`src/rtl/demux_two_outs_reg.sv`:
```
// Registered 1-to-2 demultiplexer with one-entry output slots and valid/ready handshakes.
// Each destination drains independently; per-destination accepted-word counters wrap freely.
module demux_two_outs_reg #(
  parameter int unsigned data_width = 256,
  parameter int unsigned cnt_width  = 16
) (
  input  logic                  clk,
  input  logic                  rst,
  input  logic                  in_valid,
  output logic                  in_ready,
  input  logic [data_width-1:0] in_data,
  input  logic                  in_sel,
  output logic                  out0_valid,
  input  logic                  out0_ready,
  output logic [data_width-1:0] out0_data,
  output logic                  out1_valid,
  input  logic                  out1_ready,
  output logic [data_width-1:0] out1_data,
  output logic [cnt_width-1:0]  cnt0,
  output logic [cnt_width-1:0]  cnt1
);

  logic                  valid0_q, valid0_d, valid1_q, valid1_d;
  logic [data_width-1:0] data0_q, data0_d, data1_q, data1_d;
  logic [cnt_width-1:0]  cnt0_q, cnt0_d, cnt1_q, cnt1_d;
  logic                  free0, free1, acc0, acc1, dlv0, dlv1;

  // A full slot still counts as free when it drains this cycle, giving 1 word/cycle.
  always_comb begin
    free0    = !valid0_q || out0_ready;
    free1    = !valid1_q || out1_ready;
    in_ready = !rst && (in_sel ? free1 : free0);
    acc0     = in_valid && in_ready && !in_sel;
    acc1     = in_valid && in_ready && in_sel;
    dlv0     = valid0_q && out0_ready;
    dlv1     = valid1_q && out1_ready;
  end

  always_comb begin
    valid0_d = valid0_q;
    valid1_d = valid1_q;
    data0_d  = data0_q;
    data1_d  = data1_q;
    cnt0_d   = cnt0_q;
    cnt1_d   = cnt1_q;
    if (dlv0) valid0_d = 1'b0;
    if (dlv1) valid1_d = 1'b0;
    if (acc0) begin
      valid0_d = 1'b1;
      data0_d  = in_data;
      cnt0_d   = cnt0_q + cnt_width'(1);
    end
    if (acc1) begin
      valid1_d = 1'b1;
      data1_d  = in_data;
      cnt1_d   = cnt1_q + cnt_width'(1);
    end
  end

  always_ff @(posedge clk) begin
    if (rst) begin
      valid0_q <= 1'b0;
      valid1_q <= 1'b0;
      data0_q  <= '0;
      data1_q  <= '0;
      cnt0_q   <= '0;
      cnt1_q   <= '0;
    end else begin
      valid0_q <= valid0_d;
      valid1_q <= valid1_d;
      data0_q  <= data0_d;
      data1_q  <= data1_d;
      cnt0_q   <= cnt0_d;
      cnt1_q   <= cnt1_d;
    end
  end

  assign out0_valid = valid0_q;
  assign out1_valid = valid1_q;
  assign out0_data  = data0_q;
  assign out1_data  = data1_q;
  assign cnt0       = cnt0_q;
  assign cnt1       = cnt1_q;

endmodule

```
`config.mk`:
```
export PLATFORM = asap7
export DESIGN_NAME = demux_two_outs_reg
export DESIGN_NICKNAME = d
export VERILOG_FILES = /design/src/rtl/demux_two_outs_reg.sv
export SDC_FILE = /design/constraint.sdc
export NUM_CORES = 1
export LEC_CHECK = 0
export BUFFER_PORTS_ARGS = -buffer_cell BUFx4_ASAP7_75t_R
export CORE_AREA = 1 1 27 27.2
export CORNER = BC
export DETAILED_ROUTE_END_ITERATION = 7
export DIE_AREA = 0 0 28 28.2
export PLACE_DENSITY = 0.72
export SLEW_MARGIN = 40
export SYNTH_ARGS = -nofsm -noshare
export SYNTH_HDL_FRONTEND = slang
export SYNTH_SLANG_ARGS = --single-unit
```
`constraint.sdc`:
```
# times in ps, capacitances in fF
create_clock -name clk -period 383 [get_ports clk]
set_input_delay 38.3 -clock clk [delete_from_list [all_inputs] [get_ports clk]]
set_output_delay 38.3 -clock clk [all_outputs]
set_load 2 [all_outputs]
```
======== Word-level counts from Yosys, hierarchy flattened ========
Cells that the tools add are included.
storage, ports and cells
  register bits after elaboration ......... 546
  input port bits ......................... 262
  output and inout port bits .............. 547
  logic and storage cells ................. 27
operators by class
  add/sub/neg operators ................... 2
  multiplexer cells ....................... 5
  reduce and logical (&&, ||, !) cells .... 14
operators by type and width
  operator                 count
  $add A16 B1 Y16 const B  2
  $logic_and A1 B1 Y1      6
  $mux W1                  5
  $logic_not A1 Y1         4
  $reduce_bool A2 Y1       2
  $logic_or A1 B1 Y1       2

======== Longest topological paths before layout ========
Gate-level depths: netlist of run 1.
  depth after elaboration ................. 7
  depth in mapped cells ................... 8
  mapped depth without buffers ............ 5

======== Worst setup path before layout of run 1 ========
Ideal clock, no wire load.
  kind .................................... register to register
  start point ............................. register cnt1_q[1] (netlist: cnt1[1])
  end point ............................... register cnt1_q[15] (netlist: cnt1[15])
  setup time .............................. 15.2 ps
  arrival time ............................ 201.1 ps
  data required time ...................... 367.8 ps
  setup slack ............................. 166.7 ps
  stages on the path, launching flop included .. 6
  path buffers ............................ 0
  clock period less this slack ............ 216.3 ps
  cells stage by stage .................... DFFHQNx1 > OR3x2 > OR5x2 > OR5x1 > OAI21x1 > AND3x2
on the way
  longest elaborated chain between the ends .. 1
RTL lines
  item                    line  source
  start, declared         25    logic [cnt_width-1:0] cnt0_q, cnt0_d, cnt1_q, cnt1_d;
  start signal, assigned  74    cnt1_q <= cnt1_d;
  $add A16 B1 Y16         56    cnt1_d = cnt1_q + cnt_width'(1);
Every way passes these cells.
A chain may end at the register's enable or synchronous reset.

======== Final worst setup path of run 1 ========
  start point ............................. register valid1_q (netlist: out1_valid)
  end point ............................... register data1_q[81] (netlist: out1_data[81])
on the way
  longest elaborated chain between the ends .. 6
RTL lines
  item                              line  source
  start, declared                   23    logic valid0_q, valid0_d, valid1_q, valid1_d;
  start signal, assigned            70    valid1_q <= valid1_d;
  $logic_not A1 Y1                  31    free1 = !valid1_q || out1_ready;
  $logic_or A1 B1 Y1                31
  $mux W1                           32    in_ready = !rst && (in_sel ? free1 : free0);
  $logic_and A1 B1 Y1               32
  $logic_and A1 B1 Y1 (2 in a row)  34    acc1 = in_valid && in_ready && in_sel;
  end signal, assigned              72    data1_q <= data1_d;
  end, declared                     24    logic [data_width-1:0] data0_q, data0_d, data1_q, data1_d;
Every way passes these cells.

==> results.json, run 1 <==
{
  "run_status": "complete, no violations",
  "cts_num_sinks": 546,
  "yosysTopAreaCellShare_pct": 50.9,
  "drc": 0,
  "period_minus_slack_ps": 280,
  "fin_skew_ps": 10.9,
  "vdd.ir_drop.worst_mv": 5.62,
  "root_buffer": "BUFx8",
  "finalSetupViolCount": 0,
  "ys_seq_elements": 546,
  "place_inst": 3318,
  "yosysMostFrequentCell": "INVx1",
  "fin_crit_sh_pct": 73.1,
  "yosys.area_share.simple_pct": 16.8,
  "clk_pin_slew_ps": 16,
  "start_kind": "flop",
  "die-area_sq_um": 790,
  "worstSetupPathType": "reg2reg",
  "hold_violations": 0,
  "synth_comb_area_leader": "compound AO/OA/AOI/OAI gates",
  "synth_area_sq_um": 313,
  "fin_util_pct": 66.1,
  "wire_per_inst_microns": 2.29,
  "synthFlopType": "DFFHQNx1",
  "leakage_nw": 290,
  "ff2ff_path_depth": 5,
  "power_w": 0.00492,
  "hpwlAfterDp_microns": 6540,
  "instances_no_fill": 3896,
  "synthesis.nets": 2671,
  "rows": 96,
  "portBuffers": 808,
  "clk_latency_ps": 78,
  "cp-end-kind": "flop",
  "routed_wl_microns": 8930,
  "synthTopCellsByArea": "DFFHQNx1 51%, OA211x2 19%, NAND2x1 15%, INVx1 7.7%, BUFx2 4.1%",
  "drtIter0Drc": 583,
  "diodes": 0,
  "final_cell_area_sq_um": 445,
  "crit_path_max_fanout": 56,
  "rrSetupSlack_ps": 103,
  "place_congestion": 0.597,
  "power_density_mw_per_mm2": 11100,
  "r2r-start": "out1_valid",
  "yosys-top-cells-count": "549 x INVx1, 546 x DFFHQNx1, 521 x NAND2x1",
  "finalMaxSlewViolations": 0,
  "grt_pass1_wl_microns": 13500,
  "die_h_microns": 28.2,
  "syn_to_final_growth_pct": 42.3,
  "ant_nets": 0,
  "yosysWarningCount": 1,
  "grt_usage_pct": 13.1,
  "finalSetupTns_ps": 0,
  "relSlewSlack_pct": 54.2,
  "hold_class": "in2reg",
  "synth_compound_area_share_pct": 19.7,
  "holdPathEnd": "cnt0[6]",
  "htreeDepth": 1,
  "worstPathArrival_ps": 344,
  "synth_fa_ha_area_share_pct": 0,
  "start_util_pct": 46.5,
  "gr-total-overflow": 0,
  "synth_xor_area_share_pct": 0.722,
  "rsz0062_at_grt": "no",
  "holdPathStages": 4,
  "core-area_sq_um": 673,
  "regToRegEndpoint": "out1_data[81]",
  "grt_max_degree": 86,
  "synthCells": 2409,
  "max_cap_viol_count": 0,
  "cts_buffers": 29,
  "required_ps": 448,
  "cts_tree": "done",
  "ys_async_sr_fraction_pct": 0,
  "worst_path_max_delay_cell": "OR3x4",
  "cts_setup_buffers": 0,
  "io_pins": 809,
  "firstDrtPassIters": 6,
  "yosysUniqueCellTypes": 26,
  "place_area_sq_um": 394,
  "vias": 26300,
  "critical-path-max-stage-delay_ps": 66,
  "grt_pass1_vias": 25100,
  "drive_gt1_share_pct": 54.3,
  "nets": 3896,
  "seq_area_frac_synth_pct": 50.9,
  "hold_start": "in_valid",
  "fmax_mhz": 3570,
  "die_w_microns": 28,
  "postSynthAreaPerCell_sq_um": 0.130,
  "tightestPinTransition_ps": 147,
  "synth_top_cell_by_area": "DFFHQNx1",
  "clockBufferDepth": 3,
  "crit_chain": "NOR2x1, OR3x4, BUFx6f, NAND2x1, OA211x2",
  "vias_per_cell": 6.74
}
-- critical path: cells and delay by family (launching register included) --
kind,cells,cell delay (ps)
AND/OR/NAND/NOR,3,104
flip-flops,1,41
buffers and inverters,1,42
AO/OA/AOI/OAI,1,22
-- per-stage QoR --
| stage | worst slack, ps | hold WS [ps] |
|---|---|---|
| floorplan | 167 | 33.6 |
| global placement | 120 | 42.7 |
| detailed placement | 116 | 42.9 |
| CTS | 130 | 0.0647 |
| global route | 99.2 | 0.688 |
| finish | 103 | 4.39 |
-- flip-flops by register name, indices dropped and copies added (netlist names) --
register,cells
cnt1,16
out1_data,256
out1_valid,1
out0_data,256
cnt0,16
out0_valid,1
-- timing repair --
action	4_1_cts	5_1_grt
hold buffers	518	7
resized for setup	0	0
endpoints found under the hold margin	516	8
-- final cells by class --
type	instances	area, sq um
fill	3166	228
sequential	546	159
timing repair buffer	1372	126
multi-input combinational	1136	117
inverter	549	24.0
clock buffer	43	11.8
tap	241	7.03
clock inverter	9	0.875
-- worst max path at each step --
stage	startpoint	to	depth (start not counted)
after floorplan	cnt1[1]	cnt1[15]	5
after global placement	in_valid	out0_data[125]	6
after detailed placement	in_valid	out0_data[116]	6
after CTS	out0_valid	out0_data[74]	5
after global routing	out1_valid	out1_data[81]	5
final	out1_valid	out1_data[81]	5
-- kinds of logic after synthesis --
| group | Yosys count |
|---|---|
| xor+xnor | 14 |
| buf+inv | 727 |
| flops | 546 |
| compound gates | 528 |
| simple gates | 594 |
-- layout by cell type, fill, tap and decap left out, types with 2 or more instances in the layout --
master / n
BUFx4: 808
INVx1: 548
DFFHQNx1: 546
BUFx2: 528
NAND2x1: 521
OA211x2: 515
BUFx16f: 27
BUFx3: 22
AND2x2: 15
BUFx6f: 15
XNOR2x2: 13
OR3x1: 12
AND3x1: 12
OR4x1: 9
OAI21x1: 8
INVx3: 7
OR5x1: 6
OR4x2: 5
NOR2x1: 4
BUFx12: 4
BUFx24: 4
BUFx4f: 4
OR3x4: 3
OR2x2: 3
BUFx8: 3
OA21x2: 2
-- power breakdown --
| part | internal (W) | leakage (nW) | switching [W] |
|---|---|---|---|
| Clock | 0.000888 | 12.4 | 0.000778 |
| Sequential | 0.00229 | 89.2 | 0.0000810 |
| Combinational | 0.000522 | 188 | 0.000356 |
| Total | 0.00370 | 290 | 0.00122 |
-- metal layers --
metal / track usage [%] / wire (microns) / vias up
M1: - / - / 10100
M2: 28.4 / 3080 / 13700
M3: 25.4 / 4050 / 1963
M4: 6.23 / 1250 / 499
M5: 4.25 / 548 / 4
M6: 0 / 0 / 0
M7: 0 / 0 / -
No activity file was read; power rests on OpenSTA's default activity.
==> run 2: changes to the inputs <==
Settings changed: CORE_AREA 1 1 27 27.2 to unset, CORE_UTILIZATION set to 47, DIE_AREA 0 0 28 28.2 to unset, PLACE_DENSITY 0.72 to 0.75.
Clock period 383 ps to 230 ps, I/O delays scaled along.
==> results.json, run 2 (same netlist as run 1, synthesis figures left out) <==
{
  "root_buffer": "BUFx8",
  "clk_pin_slew_ps": 19,
  "run_status": "finished with violations",
  "clockBufferDepth": 3,
  "crit_start": "out0_valid",
  "fin_crit_sh_pct": 119,
  "worst_path_max_delay_cell": "DFFHQNx1",
  "worstSetupPathType": "reg2reg",
  "gr-total-overflow": 0,
  "pwr-share-seq_pct": 46.0,
  "crit_family": "simple AND/OR/NAND/NOR gates",
  "place_ws_ps": 16.1,
  "start_kind": "flop",
  "cts_num_sinks": 546,
  "clk_latency_ps": 78,
  "vdd.ir_drop.worst_mv": 10.6,
  "finalSetupTns_ps": -699,
  "critPathBufInv": 3,
  "worstPathArrival_ps": 338,
  "hold_start": "in_data[242]",
  "finalMaxSlewViolations": 0,
  "diodes": 0,
  "cts_buffers": 28,
  "grt_busiest_layer": "M3",
  "io_pins": 809,
  "crit_path_max_fanout": 63,
  "r2r-start": "out0_valid",
  "syn_to_final_growth_pct": 56.3,
  "power_density_mw_per_mm2": 17600,
  "p_sw_share_pct": 24.9,
  "portBuffers": 808,
  "hold_violations": 0,
  "relSlewSlack_pct": 52.9,
  "die_h_microns": 27.8,
  "rows": 95,
  "cts_tree": "done",
  "violations": "setup timing",
  "grt_pass1_vias": 26300,
  "start_util_pct": 47.4,
  "die-area_sq_um": 773,
  "tightestPinTransition_ps": 151,
  "grt_pass1_wl_microns": 14300,
  "intPower_w": 0.00646,
  "routed_wl_microns": 10500,
  "wire_per_inst_microns": 2.36,
  "core-area_sq_um": 661,
  "grt_use_m2_pct": 28.5,
  "drtIter0Drc": 683,
  "firstDrtPassIters": 4,
  "drive_gt1_share_pct": 60.3,
  "nets": 4442,
  "fin_skew_ps": 9.77,
  "power_frac_comb_pct": 19.8,
  "grt_usage_pct": 14.3,
  "crit_chain": "NOR2x1, OR4x2, BUFx6f, BUFx24, NAND2x1, OA211x2, BUFx2",
  "fmax_mhz": 3660,
  "hpwlAfterDp_microns": 6620,
  "finalSetupViolCount": 29,
  "place_congestion": 0.603,
  "holdWs_ps": 3.31,
  "cp-end-kind": "flop",
  "critical-path-max-stage-delay_ps": 47,
  "required_ps": 295,
  "ant_nets": 0,
  "clkPwrFrac_pct": 34.2,
  "htreeDepth": 1,
  "leakage_nw": 326,
  "die_w_microns": 27.8,
  "hold_class": "in2reg",
  "rsz0062_at_grt": "yes",
  "grt_max_degree": 64,
  "fin_util_pct": 74.0,
  "worst_slack_ps": -43.0,
  "grtUsagem3_pct": 29.5,
  "layout_common_cells": "1036 x BUFx2, 808 x BUFx4, 548 x INVx1",
  "switchingPower_w": 0.00214,
  "vias_per_cell": 6.74,
  "vias": 29900,
  "grt_use_m4_pct": 7.41,
  "layout_commonest_cell": "BUFx2",
  "drc": 0,
  "period_minus_slack_ps": 273,
  "max_cap_viol_count": 0
}
-- run 2: layer usage --
metal  part of all wire, %  routed length, microns
M6                  0.0096                       1
M5                     5.3                     552
M2                      30                    3130
M3                      50                    5190
M7                       0                       0
M4                      15                    1590
-- run 2: worst register-to-register path, delay by kind of cell, from the launching register on --
family,cells,stage delay [ps]
flip-flops,1,47
AO/OA/AOI/OAI,1,23
AND/OR/NAND/NOR,3,124
buffers and inverters,3,68
-- run 2: path summary, 6_finish.rpt --
check / endpoint / slack [ps] / cells after the start
max: out0_data[16] / -43 / 7
min: out0_data[242] / 3 / 5
max reg2reg: out0_data[16] / -43 / 7
min reg2reg: cnt1[15] / 44 / 2
-- run 2: power groups by stage --
stage               sequential (W)  combinational [W]  clock [W]
floorplan                  0.00406           0.000686          0
global placement           0.00407            0.00125          0
detailed placement         0.00407            0.00126          0
CTS                        0.00396            0.00152    0.00292
global route               0.00396            0.00175    0.00302
finish                     0.00396            0.00170    0.00294
-- run 2: final cells by class --
type                            count  area [sq um]
Fill cell                        2487           172
Timing Repair Buffer             1919           168
Sequential cell                   546           159
Multi-Input combinational cell   1136           117
Inverter                          549          24.0
Clock buffer                       42          12.7
Tap cell                          238          6.94
Clock inverter                      8          1.17
-- run 2: stage by stage --
step | cell area [sq um] | instances | total power [W]
2_1_floorplan | 313 | 2409 | 0.00474
3_3_place_gp | 398 | 3350 | 0.00532
3_5_place_dp | 398 | 3350 | 0.00533
4_1_cts | 462 | 4083 | 0.00841
5_1_grt | 489 | 4438 | 0.00874
6_report | 489 | 4438 | 0.00860
-- run 2: repair_timing --
| action | CTS | global route |
|---|---|---|
| hold endpoints to repair | 521 | 197 |
| gates cloned | 0 | 1 |
| hold buffers | 682 | 351 |
| endpoints found under the setup margin | 1 | 66 |
| resized for setup | 0 | 12 |
| pin swaps | 0 | 1 |
| setup buffers | 1 | 3 |
==> run 3: changes to the inputs <==
Settings changed: CORE_AREA set to 1 1 26.4 26.6, CORE_UTILIZATION 47 to unset, DIE_AREA set to 0 0 27.4 27.6.
Clock period 230 ps to 268 ps, I/O delays scaled along.
==> results.json, run 3 (same netlist as run 1, synthesis figures left out) <==
{
  "hpwlAfterDp_microns": 6640,
  "nets": 4367,
  "place_congestion": 0.613,
  "grt_pass1_vias": 26100,
  "wire_per_inst_microns": 2.35,
  "clockBufferDepth": 3,
  "finalSetupViolCount": 0,
  "crit_path_max_fanout": 39,
  "clk_pin_slew_ps": 15,
  "layout_common_cells": "985 x BUFx2, 808 x BUFx4, 548 x INVx1",
  "power_density_mw_per_mm2": 15100,
  "io_pins": 809,
  "grt_pass1_wl_microns": 14300,
  "drc": 0,
  "cts_resized": 0,
  "cts_hold_buf": 677,
  "core-area_sq_um": 643,
  "routed_wl_microns": 10300,
  "drtIter0Drc": 663,
  "fin_skew_ps": 9.51,
  "drive_gt1_share_pct": 59.5,
  "hold_violations": 0,
  "gr-total-overflow": 0,
  "vdd.ir_drop.worst_mv": 8.81,
  "rrSetupSlack_ps": 20,
  "period_minus_slack_ps": 248,
  "cts_tree": "done",
  "grt_usage_pct": 14.6,
  "cts_buffers": 28,
  "regToRegEndpoint": "out0_data[86]",
  "seqCellArea_sq_um": 159,
  "start_kind": "flop",
  "cts_setup_buffers": 0,
  "start_util_pct": 48.7,
  "rsz0062_at_grt": "no",
  "required_ps": 336,
  "fin_crit_sh_pct": 92.4,
  "r2r-start": "out0_valid",
  "fillers": 2517,
  "ff2ff_path_depth": 7,
  "tightestPinTransition_ps": 174,
  "vias": 29500,
  "htreeDepth": 1,
  "die_h_microns": 27.6,
  "finalSetupTns_ps": 0,
  "leakage_nw": 316,
  "root_buffer": "BUFx8",
  "grt_max_degree": 106,
  "fmax_mhz": 4040,
  "clk_latency_ps": 76,
  "cp-end-kind": "flop",
  "hold_class": "in2reg",
  "die-area_sq_um": 756,
  "max_cap_viol_count": 0,
  "crit_start": "out0_valid",
  "worstSetupPathType": "reg2reg",
  "rows": 94,
  "worstPathArrival_ps": 315,
  "cts_num_sinks": 546,
  "diodes": 0,
  "die_w_microns": 27.4,
  "layout_commonest_cell": "BUFx2",
  "vias_per_cell": 6.76,
  "syn_to_final_growth_pct": 53.5,
  "multi_input_area_sq_um": 117,
  "relSlewSlack_pct": 45.8,
  "firstDrtPassIters": 5,
  "run_status": "complete, no violations",
  "ant_nets": 0,
  "portBuffers": 808,
  "finalMaxSlewViolations": 0,
  "critPathCapture": "out0_data[86]",
  "power_w": 0.00725
}
run 3: layout make-up:
cell class	count	share of cell area (%)
repair buffers	1844	33.4
flip-flops and latches	546	33.2
multi-input cells	1136	24.3
inverters	549	5.01
clock buffers	48	2.62
well taps	236	1.43
clock inverters	3	0.103
run 3: per-layer routing:
layer / track usage (%) / wire length [microns]
M2: 30.4 / 3220
M3: 29.3 / 4930
M4: 6.76 / 1470
M7: 0 / 0
M5: 5.35 / 645
M6: 0 / 0
run 3: report_power, final:
group	internal (W)	total [W]	leakage [nW]	switching (W)
Clock	0.00132	0.00243	12.6	0.00111
Combinational	0.000853	0.00142	214	0.000569
Sequential	0.00328	0.00340	89.2	0.000120
Total	0.00545	0.00725	316	0.00180
run 3: through the flow:
step / cell area (sq um) / util, % / instances / setup slack, ps / hold WS, ps
6_report: 480 / 74.7 / 4362 / 20.4 / 1.61
5_1_grt: 480 / 74.7 / 4362 / 18.9 / -0.927
4_1_cts: 458 / 71.3 / 4059 / 34.5 / -26.2
3_5_place_dp: 396 / 61.6 / 3331 / 41.7 / 43.2
3_3_place_gp: 396 / 61.6 / 3331 / 45.0 / 43.2
2_1_floorplan: 313 / - / 2409 / 51.7 / 22.1
run 3: worst min-delay path by stage:
stage	start	endpoint	slack, ps	depth (start not counted)
final	in_data[178]	out0_data[178]	2	4
after global routing	in_data[156]	out1_data[156]	-0.9	4
after CTS	in_data[190]	out0_data[190]	-26	2
after detailed placement	cnt1[7]	cnt1[7]	43	1
after global placement	cnt0[6]	cnt0[6]	43	1
after floorplan	rst	cnt1[7]	22	1
run 3: worst max-delay path: stages, from the launching register on:
cell      delay, ps
DFFHQNx1         47
NOR2x1           15
OR4x2            36
BUFx6f           18
BUFx6f           32
NAND2x1          17
OA211x2          22
BUFx2            14
